--- src/rtl/load_store_unit_pkg.sv ---
// Shared funct3 width/sign encodings and LSU FSM state encodings.
package load_store_unit_pkg;

   localparam int unsigned LSU_DATA_W = 32;
   localparam int unsigned LSU_ADDR_D = 8;

   localparam logic [2:0] LSU_B  = 3'b000;
   localparam logic [2:0] LSU_H  = 3'b001;
   localparam logic [2:0] LSU_W  = 3'b010;
   localparam logic [2:0] LSU_BU = 3'b100;
   localparam logic [2:0] LSU_HU = 3'b101;

   typedef enum logic [2:0] {
      IDLE    = 3'd0,
      LD_RD   = 3'd1,
      LD_DATA = 3'd2,
      ST_WR   = 3'd3,
      RMW_RD  = 3'd4,
      RMW_MRG = 3'd5,
      RMW_WR  = 3'd6
   } lsu_state_e;

endpackage

--- src/rtl/load_store_unit_if.sv ---
// Core request/response and word-memory port of the load/store unit.
interface load_store_unit_if #(
   parameter int unsigned W = 32,
   parameter int unsigned D = 8
);
   logic           i_req;
   logic           i_we;
   logic [2:0]     i_funct3;
   logic [D+1:0]   i_addr;
   logic [W-1:0]   i_wdata;
   logic           o_busy;
   logic           o_done;
   logic           o_misaligned;
   logic [W-1:0]   o_rdata;
   logic [D-1:0]   o_mem_addr;
   logic [W-1:0]   o_mem_data;
   logic           o_mem_read;
   logic           o_mem_write;
   logic [W-1:0]   i_mem_data;

   // LSU side
   modport slave (
      input  i_req, i_we, i_funct3, i_addr, i_wdata, i_mem_data,
      output o_busy, o_done, o_misaligned, o_rdata,
             o_mem_addr, o_mem_data, o_mem_read, o_mem_write
   );

   // Core + memory side
   modport master (
      output i_req, i_we, i_funct3, i_addr, i_wdata, i_mem_data,
      input  o_busy, o_done, o_misaligned, o_rdata,
             o_mem_addr, o_mem_data, o_mem_read, o_mem_write
   );
endinterface

--- src/rtl/load_store_unit_lane_align.sv ---
// Little-endian lane extract/extend for loads and lane merge for sub-word stores.
module lsu_lane_align
   import load_store_unit_pkg::*;
#(
   parameter int unsigned W = 32
) (
   input  logic [W-1:0] word,
   input  logic [15:0]  wdata,
   input  logic [1:0]   lane,
   input  logic [2:0]   funct3,
   output logic [W-1:0] load_c,
   output logic [W-1:0] merge_c
);

   logic [7:0]  byte_v;
   logic [15:0] half_v;

   // Select the addressed lane and extend it to a full word
   always_comb begin
      byte_v = word[{lane, 3'b000} +: 8];
      half_v = word[{lane[1], 4'b0000} +: 16];
      case (funct3)
         LSU_B:   load_c = {{(W-8){byte_v[7]}}, byte_v};
         LSU_H:   load_c = {{(W-16){half_v[15]}}, half_v};
         LSU_BU:  load_c = {{(W-8){1'b0}}, byte_v};
         LSU_HU:  load_c = {{(W-16){1'b0}}, half_v};
         default: load_c = word;
      endcase
   end

   // Replace the addressed lane of the old word with the store data
   always_comb begin
      merge_c = word;
      case (funct3)
         LSU_B:   merge_c[{lane, 3'b000} +: 8]     = wdata[7:0];
         LSU_H:   merge_c[{lane[1], 4'b0000} +: 16] = wdata;
         default: ;
      endcase
   end

endmodule

--- src/rtl/load_store_unit.sv ---
// Byte-addressed load/store unit over a word memory without byte enables.
module load_store_unit
   import load_store_unit_pkg::*;
#(
   parameter int unsigned W = LSU_DATA_W,
   parameter int unsigned D = LSU_ADDR_D
) (
   input  logic             i_clk,
   input  logic             i_rst_n,
   load_store_unit_if.slave bus
);

   lsu_state_e   state;
   logic [2:0]   funct3_q;
   logic [1:0]   lane_q;
   logic [15:0]  wdata_q;
   logic         busy_q;
   logic         done_q;
   logic         mis_q;
   logic [W-1:0] rdata_q;
   logic [D-1:0] mem_addr_q;
   logic [W-1:0] mem_data_q;
   logic         mem_read_q;
   logic         mem_write_q;
   logic         reject_c;
   logic [W-1:0] load_c;
   logic [W-1:0] merge_c;

   lsu_lane_align #(.W(W)) u_align (
      .word    (bus.i_mem_data),
      .wdata   (wdata_q),
      .lane    (lane_q),
      .funct3  (funct3_q),
      .load_c  (load_c),
      .merge_c (merge_c)
   );

   // Alignment and encoding legality of the incoming request
   always_comb begin
      reject_c = 1'b0;
      case (bus.i_funct3)
         LSU_B:   reject_c = 1'b0;
         LSU_H:   reject_c = bus.i_addr[0];
         LSU_W:   reject_c = |bus.i_addr[1:0];
         LSU_BU:  reject_c = bus.i_we;
         LSU_HU:  reject_c = bus.i_we | bus.i_addr[0];
         default: reject_c = 1'b1;
      endcase
   end

   // Access sequencer; memory controls are registered alongside the state
   always_ff @(posedge i_clk or negedge i_rst_n) begin
      if (!i_rst_n) begin
         state       <= IDLE;
         funct3_q    <= '0;
         lane_q      <= '0;
         wdata_q     <= '0;
         busy_q      <= 1'b0;
         done_q      <= 1'b0;
         mis_q       <= 1'b0;
         rdata_q     <= '0;
         mem_addr_q  <= '0;
         mem_data_q  <= '0;
         mem_read_q  <= 1'b0;
         mem_write_q <= 1'b0;
      end else begin
         done_q      <= 1'b0;
         mis_q       <= 1'b0;
         mem_read_q  <= 1'b0;
         mem_write_q <= 1'b0;
         case (state)
            IDLE: begin
               if (bus.i_req) begin
                  if (reject_c) begin
                     done_q <= 1'b1;
                     mis_q  <= 1'b1;
                  end else begin
                     funct3_q   <= bus.i_funct3;
                     lane_q     <= bus.i_addr[1:0];
                     wdata_q    <= bus.i_wdata[15:0];
                     mem_addr_q <= bus.i_addr[D+1:2];
                     busy_q     <= 1'b1;
                     if (!bus.i_we) begin
                        state      <= LD_RD;
                        mem_read_q <= 1'b1;
                     end else if (bus.i_funct3 == LSU_W) begin
                        state       <= ST_WR;
                        mem_write_q <= 1'b1;
                        mem_data_q  <= bus.i_wdata;
                     end else begin
                        state      <= RMW_RD;
                        mem_read_q <= 1'b1;
                     end
                  end
               end
            end
            LD_RD:   state <= LD_DATA;
            LD_DATA: begin
               rdata_q    <= load_c;
               done_q     <= 1'b1;
               busy_q     <= 1'b0;
               mem_addr_q <= '0;
               state      <= IDLE;
            end
            RMW_RD:  state <= RMW_MRG;
            RMW_MRG: begin
               mem_data_q  <= merge_c;
               mem_write_q <= 1'b1;
               state       <= RMW_WR;
            end
            ST_WR, RMW_WR: begin
               done_q     <= 1'b1;
               busy_q     <= 1'b0;
               mem_addr_q <= '0;
               mem_data_q <= '0;
               state      <= IDLE;
            end
            default: begin
               busy_q <= 1'b0;
               state  <= IDLE;
            end
         endcase
      end
   end

   assign bus.o_busy       = busy_q;
   assign bus.o_done       = done_q;
   assign bus.o_misaligned = mis_q;
   assign bus.o_rdata      = rdata_q;
   assign bus.o_mem_addr   = mem_addr_q;
   assign bus.o_mem_data   = mem_data_q;
   assign bus.o_mem_read   = mem_read_q;
   assign bus.o_mem_write  = mem_write_q;

endmodule

--- src/flat_wrapper.sv ---
// flat-port wrapper written by rule: the top's interface ports become plain ports
module load_store_unit_flat import load_store_unit_pkg::*;
#(
   parameter int unsigned W = LSU_DATA_W,
   parameter int unsigned D = LSU_ADDR_D
)
  (i_clk, i_rst_n, bus_i_req, bus_i_we, bus_i_funct3, bus_i_addr, bus_i_wdata, bus_i_mem_data, bus_o_busy, bus_o_done, bus_o_misaligned, bus_o_rdata, bus_o_mem_addr, bus_o_mem_data, bus_o_mem_read, bus_o_mem_write);
  load_store_unit_if #(.W(W), .D(D)) bus_i ();
  input  logic i_clk;
  input  logic i_rst_n;
  input wire logic [$bits(bus_i.i_req)-1:0] bus_i_req;
  input wire logic [$bits(bus_i.i_we)-1:0] bus_i_we;
  input wire logic [$bits(bus_i.i_funct3)-1:0] bus_i_funct3;
  input wire logic [$bits(bus_i.i_addr)-1:0] bus_i_addr;
  input wire logic [$bits(bus_i.i_wdata)-1:0] bus_i_wdata;
  input wire logic [$bits(bus_i.i_mem_data)-1:0] bus_i_mem_data;
  output wire logic [$bits(bus_i.o_busy)-1:0] bus_o_busy;
  output wire logic [$bits(bus_i.o_done)-1:0] bus_o_done;
  output wire logic [$bits(bus_i.o_misaligned)-1:0] bus_o_misaligned;
  output wire logic [$bits(bus_i.o_rdata)-1:0] bus_o_rdata;
  output wire logic [$bits(bus_i.o_mem_addr)-1:0] bus_o_mem_addr;
  output wire logic [$bits(bus_i.o_mem_data)-1:0] bus_o_mem_data;
  output wire logic [$bits(bus_i.o_mem_read)-1:0] bus_o_mem_read;
  output wire logic [$bits(bus_i.o_mem_write)-1:0] bus_o_mem_write;
  assign bus_i.i_req = bus_i_req;
  assign bus_i.i_we = bus_i_we;
  assign bus_i.i_funct3 = bus_i_funct3;
  assign bus_i.i_addr = bus_i_addr;
  assign bus_i.i_wdata = bus_i_wdata;
  assign bus_i.i_mem_data = bus_i_mem_data;
  assign bus_o_busy = bus_i.o_busy;
  assign bus_o_done = bus_i.o_done;
  assign bus_o_misaligned = bus_i.o_misaligned;
  assign bus_o_rdata = bus_i.o_rdata;
  assign bus_o_mem_addr = bus_i.o_mem_addr;
  assign bus_o_mem_data = bus_i.o_mem_data;
  assign bus_o_mem_read = bus_i.o_mem_read;
  assign bus_o_mem_write = bus_i.o_mem_write;
  load_store_unit #(.W(W), .D(D)) u_core (.i_clk(i_clk), .i_rst_n(i_rst_n), .bus(bus_i));
endmodule
--- config.mk ---
export PLATFORM = asap7
export DESIGN_NAME = load_store_unit_flat
export DESIGN_NICKNAME = d
export VERILOG_FILES = /design/src/rtl/load_store_unit_pkg.sv /design/src/rtl/load_store_unit_if.sv /design/src/rtl/load_store_unit_lane_align.sv /design/src/rtl/load_store_unit.sv /design/src/flat_wrapper.sv
export SDC_FILE = /design/constraint.sdc
export NUM_CORES = 1
export LEC_CHECK = 0
export BUFFER_PORTS_ARGS = -buffer_cell BUFx2_ASAP7_75t_R
export CORE_MARGIN = 2
export CORE_UTILIZATION = 47
export CORNER = BC
export DETAILED_ROUTE_END_ITERATION = 8
export GPL_TIMING_DRIVEN = 0
export PLACE_DENSITY_LB_ADDON = 0.25
export SETUP_SLACK_MARGIN = 10.0
export SYNTH_ARGS = -nofsm -noshare
export SYNTH_HDL_FRONTEND = slang
export SYNTH_SLANG_ARGS = --single-unit
--- constraint.sdc ---
# times in ps, capacitances in fF
create_clock -name i_clk -period 339 [get_ports i_clk]
set_clock_uncertainty 15 [all_clocks]
set_input_delay 33.9 -clock i_clk [delete_from_list [all_inputs] [get_ports i_clk]]
set_output_delay 33.9 -clock i_clk [all_outputs]
set_load 0.5 [all_outputs]
==> results of run 1 <==
==> worst min-delay path by stage <==
| stage | slack [ps] | from | end | depth (start not counted) |
|---|---|---|---|---|
| finish | 3 | bus_i_wdata[7] | u_core.wdata_q[7]$_DFFE_PN0P_ | 4 |
| global route | -0.03 | bus_i_mem_data[26] | u_core.bus.o_rdata[26]$_DFFE_PN0P_ | 4 |
| CTS | 0.2 | bus_i_mem_data[24] | u_core.bus.o_rdata[24]$_DFFE_PN0P_ | 4 |
| detailed placement | 23 | u_core.bus.o_rdata[1]$_DFFE_PN0P_ | u_core.bus.o_rdata[1]$_DFFE_PN0P_ | 1 |
| global placement | 23 | u_core.bus.o_rdata[3]$_DFFE_PN0P_ | u_core.bus.o_rdata[3]$_DFFE_PN0P_ | 1 |
| floorplan | 2 | i_rst_n | u_core.bus.o_busy$_DFFE_PN0P_ | 0 |
==> power by group <==
part | leakage [uW] | switching (uW) | internal [uW]
sequential | 0.0119 | 177 | 783
combinational | 0.0473 | 930 | 945
clock | 0.00133 | 177 | 84.0
total | 0.0605 | 1280 | 1810
==> flip-flops by register name (all words and copies together) (netlist names) <==
register                 count
u_core.bus.o_mem_data       32
u_core.bus.o_misaligned      1
u_core.state                 3
u_core.wdata_q              16
u_core.bus.o_mem_read        1
u_core.funct3_q              3
u_core.bus.o_rdata          32
u_core.bus.o_done            1
u_core.bus.o_mem_write       1
u_core.lane_q                2
u_core.bus.o_busy            1
u_core.bus.o_mem_addr        8
==> routing by layer <==
layer / vias to the layer above / share of wire, % / global-route usage, %
M7: - / 0 / 0
M6: 0 / 0 / 0
M5: 0 / 6.2 / 3.88
M4: 121 / 12 / 3.14
M3: 620 / 49 / 19.9
M2: 4322 / 32 / 19.9
M1: 2996 / - / -
==> critical path, stage by stage, from the launching register on <==
cell and delay [ps]:
DFFASRHQNx1 49, BUFx4f 22, OA21x2 19, AO21x2 24, OA31x2 24, BUFx6f 16, BUFx12f 20, NAND2x1 9
OA31x2 22
==> final cells by class <==
cell class,count,area [sq um],area share (%)
multi-input combinational,424,44.9,36.4
sequential,101,38.3,31.1
timing repair buffer,281,21.0,17.0
inverter,116,5.12,4.15
buffer,46,4.49,3.64
tie,101,4.42,3.58
tap,102,2.97,2.41
clock inverter,7,1.17,0.946
clock buffer,9,0.919,0.745
==> logic make-up after synthesis <==
logic type	count (synthesis)	synth area share, %
other	1	0.0471
xor gates and xnor gates	1	0.173
AOI/OAI and AO/OA	243	31.2
buffers and inverters	162	10.3
DFF	101	41.2
and+or+nand+nor	180	17.0
==> synth_stat cells <==
cell / instances / area share, %
AO22x1: 1 / 0.14
AO21x2: 1 / 0.11
AND4x1: 1 / 0.11
OA31x2: 17 / 4.0
INVx2: 3 / 0.19
AO21x1: 79 / 7.4
AO221x1: 8 / 1.3
NOR2x1: 28 / 2.6
INVx1: 113 / 5.3
NAND2x1: 75 / 7.1
AND2x2: 36 / 3.4
AOI21x1: 35 / 4.4
AO32x1: 17 / 2.1
BUFx4f: 2 / 0.25
AND3x1: 12 / 1.1
OAI21x1: 7 / 0.88
BUFx3: 8 / 0.75
OA211x2: 13 / 1.6
BUFx2: 28 / 2.2
TIEHIx1: 1 / 0.047
DFFASRHQNx1: 101 / 41
OR4x1: 2 / 0.22
OR3x2: 1 / 0.11
OA21x2: 22 / 2.4
BUFx12f: 3 / 0.85
OR2x2: 4 / 0.38
OAI22x1: 7 / 1.1
OA22x2: 16 / 2.5
XNOR2x2: 1 / 0.17
OR3x1: 20 / 1.9
AOI22x1: 20 / 3.1
BUFx6f: 5 / 0.78
AND5x1: 1 / 0.13
==> cell usage in the layout, fill, tap and decap left out, types with 2 or more instances in the layout <==
master,synthesis,routed
BUFx2,28,307
INVx1,113,113
DFFASRHQNx1,101,101
TIEHIx1,1,101
AO21x1,79,79
NAND2x1,75,75
AND2x2,36,36
AOI21x1,35,35
NOR2x1,28,28
OA21x2,22,22
OR3x1,20,20
AOI22x1,20,20
OA31x2,17,17
AO32x1,17,17
OA22x2,16,16
OA211x2,13,13
AND3x1,12,12
BUFx4,0,9
AO221x1,8,8
BUFx3,8,8
OAI22x1,7,7
OAI21x1,7,7
BUFx6f,5,5
OR2x2,4,4
INVx5,0,4
INVx2,3,3
BUFx12f,3,3
OR4x1,2,2
BUFx4f,2,2
BUFx16f,0,2
==> metrics by stage <==
step | hold WS, ps | cells | total power (uW) | area [sq um]
2_1_floorplan | 2.00 | 788 | 2410 | 97.2
3_3_place_gp | 22.8 | 1047 | 2800 | 112
3_5_place_dp | 23.3 | 1049 | 2810 | 112
4_1_cts | 0.195 | 1184 | 3100 | 123
5_1_grt | -0.0339 | 1187 | 3210 | 123
6_report | 2.92 | 1187 | 3100 | 123
==> summary.md, run 1 <==
| Metric | Value |
|---|---|
| Status | `completed` |
| Post-synthesis cell type count | `33` |
| Period utilisation layout | `71.7%` |
| GRT Overall Usage | `9.60%` |
| Synthesized area per cell | `0.135 sq um` |
| DP HPWL | `2.05 mm` |
| M2 Wirelength | `854 um` |
| Max-slew violations | `0` |
| TritonCTS clock tree | `done` |
| Pwr Density | `25,100 nW/um^2` |
| Largest net degree at the start of global routing | `42` |
| Finish-stage setup viols | `0` |
| Relative slew slack | `64.3%` |
| Initial core utilization | `48.2%` |
| Max_cap viols | `0` |
| Site Rows | `51` |
| Final ANT Viol Nets | `0` |
| Slew @ Worst Pin | `114 ps` |
| FMAX | `4.11 GHz` |
| Number of antenna repair diodes | `0` |
| Yosys warning count | `1` |
| Filler Cells Inserted | `1,100` |
| Placement Setup Slack | `106 ps` |
| Drt first-iter violations | `194` |
| Grt ovf | `0` |
| Worst VDD drop | `6.56 mV` |
| Post-CTS Resized | `0` |
| Reg2reg setup slack | `96 ps` |
| I/O Pins | `158` |
| Post-route DRC | `0` |
| Register area share after synthesis | `41.2%` |
| Worst Setup SP | `u_core.state[1]$_DFFE_PN0P_` |
| Arr. time, crit path | `265 ps` |
| Final WS setup | `95.9 ps` |
| CTS Buf Count | `9` |
| Tightest Hold Check Type | `input pin to flip-flop` |
| Core ar. | `193 sq um` |
| Routed via count | `8,059` |
| RSZ-0062 raised after global routing | `no` |
| Crit end category | `flip-flop` |
| R2R cell count | `8` |
| Fin nets | `1,161` |
| Drt wl/cell | `2.22 um` |
| Die Wd | `18.1 um` |
| WL M3 | `1.29 mm` |
| Post-CTS Hold Fix Bufs | `119` |
| Final wirelength | `2.63 mm` |
| CTS Root Cell | `BUFx4` |
| Reg2reg end | `u_core.bus.o_mem_data[28]$_DFFE_PN0P_` |
| Die area | `326 sq um` |
| Critical path peak fanout | `10` |
| Setup TNS | `0 ps` |
| #FFs+latches synth | `101` |
| Initial DRT Pass Iterations | `4` |
| Setup CP Type | `flip-flop to flip-flop` |
| Longest Clk Path Bufs | `2` |
| Worst-path clk slew | `25 ps` |
| Shortest period the worst path allows | `243 ps` |
| Skew-Pair Late Insertion Delay | `52 ps` |
| First-pass GRT wire length | `3.98 mm` |
| Chip Height | `18.1 um` |
| Post-Syn Area | `92.9 sq um` |
| CTS Sinks | `101` |
| Critical Path Start Type | `flip-flop` |
| Syn Inst Count | `688` |
| Req. time, crit path | `361 ps` |
| Setup crit end | `u_core.bus.o_mem_data[28]$_DFFE_PN0P_` |
| Post-CTS Setup Inserts | `0` |
| Port Buffer Count | `157` |
| Final Hold Violating Endpoints | `0` |
| RePlAce Congestion | `0.585` |
| M4 WL | `321 um` |
| Share of layout cells above drive strength 1 | `42.1%` |
| Vias in the first global route | `7,365` |
| Pleak | `0.0605 uW` |
| Worst R2R Start | `u_core.state[1]$_DFFE_PN0P_` |
| Via density | `6.79` |
| P&R area growth vs syn | `32.7%` |
| Final core occ | `64.0%` |
| Htree depth | `3` |
Note: power is estimated with default switching activity, not from simulation.
==> run 2: changes to the inputs <==
Clock period 339 ps to 210 ps, I/O delays scaled along.
==> summary.md, run 2 (synthesis gave the netlist of run 1 again) <==
| Metric | Value |
|---|---|
| Hold_ws | `1.37 ps (-1.55 ps)` |
| R2R cell count | `9 (+1)` |
| Shortest period the worst path allows | `227 ps (-16.3 ps)` |
| Critical path peak fanout | `6 (-4)` |
| Most common cell after layout, fill and taps aside | `BUFx2` |
| Worst VDD drop | `10.1 mV (+53%)` |
| Crit end category | `flip-flop` |
| GRT Overall Usage | `10.4% (+0.85 points)` |
| Drt wl/cell | `2.24 um (+1.0%)` |
| Pleak | `0.0706 uW (+17%)` |
| Relative slew slack | `64.4% (about the same)` |
| Filler Cells Inserted | `955 (-13%)` |
| Critical Path Most Common Cell | `BUFx6f` |
| Period utilisation layout | `108% (+36 points)` |
| CTS Buf Count | `9 (unchanged)` |
| Buf/Inv on CP | `4 (+1)` |
| Largest net degree at the start of global routing | `43 (+2.4%)` |
| Drt first-iter violations | `205 (+5.7%)` |
| Final wirelength | `2.91 mm (+11%)` |
| Tightest Hold Check Type | `input pin to asynchronous set/reset pin` |
| Longest Clk Path Bufs | `2 (unchanged)` |
| CTS Root Cell | `BUFx4` |
| Total power draw | `5420 uW (+75%)` |
| WL M3 | `1.44 mm (+11%)` |
| CP Cell Sequence | `BUFx6f, XNOR2x2, AO21x2, OA31x2, BUFx3, BUFx6f, BUFx6f, NAND2x1, OA31x2` |
| Routed via count | `8,830 (+9.6%)` |
| Slowest CP cell | `DFFASRHQNx1` |
| DP HPWL | `2.04 mm (-0.27%)` |
| First-pass GRT wire length | `4.32 mm (+8.6%)` |
| Share of layout cells above drive strength 1 | `48.5% (+6.3 points)` |
| Finish-stage setup viols | `49 (+49)` |
| M2 Wirelength | `908 um (+6.3%)` |
| TritonCTS clock tree | `done` |
| Final ANT Viol Nets | `0 (unchanged)` |
| Grt ovf | `0 (unchanged)` |
| Max-slew violations | `0 (unchanged)` |
| Site Rows | `51 (unchanged)` |
| Pwr Density | `40,400 nW/um^2 (+61%)` |
| RePlAce Congestion | `0.589 (+0.67%)` |
| Post-route DRC | `0 (unchanged)` |
| CTS Sinks | `101 (unchanged)` |
| Arr. time, crit path | `250 ps (-15 ps)` |
| CP delay by family, top | `compound AO/OA/AOI/OAI gates` |
| Setup CP Type | `flip-flop to flip-flop` |
| Skew-Pair Late Insertion Delay | `52 ps (about the same)` |
| Failing checks | `negative setup slack` |
| Fin nets | `1,273 (+9.6%)` |
| Slew @ Worst Pin | `114 ps (-0.0898 ps)` |
| Number of antenna repair diodes | `0 (unchanged)` |
| Final Hold Violating Endpoints | `0 (unchanged)` |
| M4 WL | `379 um (+18%)` |
| Initial core utilization | `48.2% (unchanged)` |
| Commonest cells after routing, fill and taps aside | `378 x BUFx2, 113 x INVx1, 101 x DFFASRHQNx1, 101 x TIEHIx1, 78 x AO21x1` |
| Port Buffer Count | `157 (unchanged)` |
| Core ar. | `193 sq um (unchanged)` |
| Worst R2R Start | `u_core.state[0]$_DFFE_PN0P_` |
| Critical Path Start Type | `flip-flop` |
| Worst-path clk slew | `25 ps (about the same)` |
| Initial DRT Pass Iterations | `6 (+2)` |
| FMAX | `4.41 GHz (+7.2%)` |
| Vias in the first global route | `8,022 (+8.9%)` |
| Via density | `6.80 (+0.12%)` |
| RSZ-0062 raised after global routing | `yes` |
| Htree depth | `3 (unchanged)` |
| Req. time, crit path | `233 ps (-128 ps)` |
| P&R area growth vs syn | `44.2%` |
| I/O Pins | `158 (unchanged)` |
| Die Wd | `18.1 um (unchanged)` |
| Reg2reg end | `u_core.bus.o_mem_data[9]$_DFFE_PN0P_` |
| Final Instance Count excl. Fillers | `1,299 (+9.4%)` |
| Worst path max stage delay | `46 ps (-2 ps)` |
| Reg2reg setup slack | `-17 ps (-113 ps)` |
| Final WS setup | `-16.8 ps (-113 ps)` |
| Status | `complete, but fails checks` |
| Die area | `326 sq um (unchanged)` |
| Chip Height | `18.1 um (unchanged)` |
| Max_cap viols | `0 (unchanged)` |
| Placed insts | `1,049 (unchanged)` |
## run 2: changes by cell type in the layout (fill, tap and decap cells not counted), sizes merged
cell	change
BUF	+111
CKINVDC	-1
AND2	+1
INV	+1
## run 2: worst max-delay path by stage
stage | startpoint | endpoint | slack (ps) | cells after the start
floorplan | u_core.state[1]$_DFFE_PN0P_ | u_core.bus.o_mem_data[29]$_DFFE_PN0P_ | -5 | 8
global placement | u_core.state[1]$_DFFE_PN0P_ | u_core.bus.o_mem_data[24]$_DFFE_PN0P_ | -20 | 8
detailed placement | u_core.state[1]$_DFFE_PN0P_ | u_core.bus.o_mem_data[24]$_DFFE_PN0P_ | -20 | 8
CTS | u_core.state[0]$_DFFE_PN0P_ | u_core.bus.o_mem_data[26]$_DFFE_PN0P_ | -14 | 8
global route | u_core.state[1]$_DFFE_PN0P_ | u_core.bus.o_mem_data[26]$_DFFE_PN0P_ | -21 | 8
finish | u_core.state[0]$_DFFE_PN0P_ | u_core.bus.o_mem_data[9]$_DFFE_PN0P_ | -17 | 9
## run 2: worst min-delay path, cell delays in order
cell	delay [ps]
BUFx2	10
BUFx2	11
BUFx2	11
BUFx2	18
BUFx16f	19
## run 2: layer usage
metal	GRT usage, %	up-vias	share of wire, %
M7	0	-	0
M2	21.6	4678	31
M4	3.34	155	13
M3	21.8	774	49
M6	0	0	0
M1	-	3221	-
M5	4.14	2	6.3
## run 2: timing repair
action / 4_1_cts / 5_1_grt
hold buffers: 207 / 0
gates resized for setup: 32 / 27
setup buffers: 19 / 3
pin swaps: 19 / 6
hold endpoints to repair: 130 / 0
cloned: 2 / 3
setup endpoints to repair: 86 / 94
## run 2: cell type report
class / instances / area, sq um / area share (%)
tap: 102 / 2.97 / 2.22
buffer: 46 / 5.31 / 3.96
inverter: 116 / 5.18 / 3.86
clock inverter: 7 / 0.919 / 0.686
clock buffer: 9 / 0.919 / 0.686
timing repair buffer: 392 / 30.1 / 22.5
tie: 101 / 4.42 / 3.30
multi-input combinational: 425 / 45.8 / 34.2
sequential: 101 / 38.3 / 28.6
## run 2: stage by stage
step / util, % / area, sq um / setup slack, ps / setup TNS (ps)
floorplan: - / 97.5 / -4.61 / -78.2
global placement: 58.1 / 112 / -19.6 / -557
detailed placement: 58.4 / 113 / -20.0 / -580
CTS: 68.8 / 132 / -14.2 / -350
global route: 69.6 / 134 / -21.3 / -748
finish: 69.6 / 134 / -16.8 / -461
## run 2: where the power goes
part	switching, uW	total [uW]	internal [uW]
Combinational	1640	3450	1810
Clock	282	413	131
Sequential	291	1560	1260
==> run 3: changes to the inputs <==
Settings changed: SKIP_CTS_REPAIR_TIMING set to 1.
==> summary.md, run 3 (synthesis gave the netlist of run 1 again) <==
| Metric | Value |
|---|---|
| Status | `complete, but fails checks` |
| Failing checks | `negative hold slack, negative setup slack` |
| Number of antenna repair diodes | `0 (unchanged)` |
| Finish-stage setup viols | `50 (+2.0%)` |
| Final wirelength | `2.91 mm (-0.21%)` |
| Share of layout cells above drive strength 1 | `48.8% (+0.34 points)` |
| Critical path peak fanout | `10 (+4)` |
| M4 WL | `374 um (-1.3%)` |
| CTS Sinks | `101 (unchanged)` |
| M2 Wirelength | `907 um (-0.11%)` |
| CTS Root Cell | `BUFx4` |
| Pleak | `0.0713 uW (+1.1%)` |
| First-pass GRT wire length | `3.74 mm (-13%)` |
| Core ar. | `193 sq um (unchanged)` |
| Routed via count | `8,899 (+0.78%)` |
| Drt wl/cell | `2.22 um (-0.82%)` |
| Placed insts | `1,049 (unchanged)` |
| Worst path max stage delay | `46 ps (about the same)` |
| CTS Buf Count | `9 (unchanged)` |
| R2R cell count | `8 (-1)` |
| Commonest cells after routing, fill and taps aside | `378 x BUFx2, 113 x INVx1, 101 x DFFASRHQNx1, 101 x TIEHIx1, 78 x AO21x1` |
| RSZ-0062 raised after global routing | `yes` |
| I/O Pins | `158 (unchanged)` |
| Worst VDD drop | `10.6 mV (+5.5%)` |
| Slew @ Worst Pin | `119 ps (+5.22 ps)` |
| Chip Height | `18.1 um (unchanged)` |
| Slowest CP cell | `DFFASRHQNx1` |
| Post-route DRC | `0 (unchanged)` |
| Initial DRT Pass Iterations | `4 (-2)` |
| GRT Overall Usage | `9.12% (-1.3 points)` |
| Max_cap viols | `0 (unchanged)` |
| Longest Clk Path Bufs | `2 (unchanged)` |
| DP HPWL | `2.04 mm (unchanged)` |
| Initial core utilization | `48.2% (unchanged)` |
| Most common cell after layout, fill and taps aside | `BUFx2` |
| WHS Endpoint | `u_core.bus.o_rdata[5]$_DFFE_PN0P_` |
| P&R area growth vs syn | `45.0%` |
| Largest net degree at the start of global routing | `43 (unchanged)` |
| Worst R2R Start | `u_core.state[0]$_DFFE_PN0P_` |
| Pwr Density | `40,200 nW/um^2 (-0.47%)` |
| TritonCTS clock tree | `done` |
| Hold Crit Start | `bus_i_mem_data[5]` |
| Relative slew slack | `62.7% (-1.6 points)` |
| Critical Path Start Type | `flip-flop` |
| Tightest Hold Check Type | `input pin to flip-flop` |
| Site Rows | `51 (unchanged)` |
| Die Wd | `18.1 um (unchanged)` |
| Final core occ | `69.9% (+0.39 points)` |
| Final Hold Violating Endpoints | `1 (+1)` |
| Final ANT Viol Nets | `0 (unchanged)` |
| Period utilisation layout | `110% (+2.0 points)` |
| Fin nets | `1,281 (+0.63%)` |
| Crit end category | `flip-flop` |
| WL M3 | `1.39 mm (-3.4%)` |
| Setup CP Type | `flip-flop to flip-flop` |
| RePlAce Congestion | `0.589 (unchanged)` |
| Reg2reg end | `u_core.bus.o_mem_data[6]$_DFFE_PN0P_` |
| Vias in the first global route | `6,707 (-16%)` |
| Arr. time, crit path | `254 ps (+4 ps)` |
| Shortest period the worst path allows | `231 ps (+4.21 ps)` |
| Via density | `6.81 (+0.16%)` |
| FMAX | `4.33 GHz (-1.8%)` |
| Req. time, crit path | `233 ps (about the same)` |
| Final Instance Count excl. Fillers | `1,307 (+0.62%)` |
| Worst hold path cell count | `5` |
| Worst-path clk slew | `24 ps (about the same)` |
| Reg2reg setup slack | `-21 ps (-4 ps)` |
| Hold_ws | `-1.04 ps (-2.40 ps)` |
| Port Buffer Count | `157 (unchanged)` |
| Placement Setup Slack | `-20.0 ps (unchanged)` |
| Final WS setup | `-21.0 ps (-4.21 ps)` |
| Htree depth | `3 (unchanged)` |
| Drt first-iter violations | `268 (+31%)` |
| Skew-Pair Late Insertion Delay | `51 ps (about the same)` |
| Grt ovf | `0 (unchanged)` |
| Max-slew violations | `0 (unchanged)` |
| CP Cell Sequence | `BUFx6f, XNOR2x2, AO21x2, OA31x2, BUFx6f, BUFx6f, NAND2x1, OA21x2` |
| Critical Path Most Common Cell | `BUFx6f` |
| Die area | `326 sq um (unchanged)` |
run 3: changes by cell type in the layout (fill, tap and decap cells not counted):
cell and delta:
BUFx3 +5, BUFx6f +4, AND2x2 -1, AND2x4 +1, AND3x2 +1, AND3x4 -1
BUFx12f -1, BUFx4 -1, NOR2x2 +1
run 3: critical path: cells and delay by family (launching register included):
kind	cells	cell delay, ps
AOI/OAI and AO/OA	3	58
xor gates and xnor gates	1	25
buffers and inverters	3	54
DFF	1	46
and+or+nand+nor	1	10
run 3: area by class of cell:
cell class / count / area [sq um]
clock inverters: 7 / 0.919
plain buffers: 46 / 5.19
repair buffers: 399 / 30.9
flip-flops and latches: 101 / 38.3
tie cells: 101 / 4.42
multi-input cells: 426 / 45.9
inverters: 116 / 5.18
clock buffers: 9 / 0.919
fillers: 943 / 57.9
well taps: 102 / 2.97
run 3: worst max-delay path by stage:
stage                                      startpoint                                     to  slack [ps]  depth (start not counted)
after floorplan           u_core.state[1]$_DFFE_PN0P_  u_core.bus.o_mem_data[29]$_DFFE_PN0P_          -5                          8
after global placement    u_core.state[1]$_DFFE_PN0P_  u_core.bus.o_mem_data[24]$_DFFE_PN0P_         -20                          8
after detailed placement  u_core.state[1]$_DFFE_PN0P_  u_core.bus.o_mem_data[24]$_DFFE_PN0P_         -20                          8
after CTS                 u_core.state[1]$_DFFE_PN0P_  u_core.bus.o_mem_data[28]$_DFFE_PN0P_         -26                          8
after global routing      u_core.state[0]$_DFFE_PN0P_   u_core.bus.o_mem_data[2]$_DFFE_PN0P_         -25                          8
final                     u_core.state[0]$_DFFE_PN0P_   u_core.bus.o_mem_data[6]$_DFFE_PN0P_         -21                          8
run 3: per-layer routing:
metal  share of wire, %  GRT usage (%)
M2                   31           19.6
M3                   48           18.0
M4                   13           3.46
M5                  7.9           3.57
M6                    0              0
M7                    0              0
run 3: stage by stage:
| step | total power [uW] | TNS, ps | instance area [sq um] |
|---|---|---|---|
| 6_report | 5420 | -626 | 135 |
| 3_3_place_gp | 4540 | -557 | 112 |
| 4_1_cts | 4960 | -843 | 114 |
| 5_1_grt | 5590 | -891 | 135 |
| 3_5_place_dp | 4550 | -580 | 113 |
| 2_1_floorplan | 3900 | -78.2 | 97.5 |
run 3: where the power goes:
group / total (uW) / switching, uW / internal [uW]
clock: 410 / 279 / 131
sequential: 1560 / 292 / 1260
combinational: 3450 / 1640 / 1820
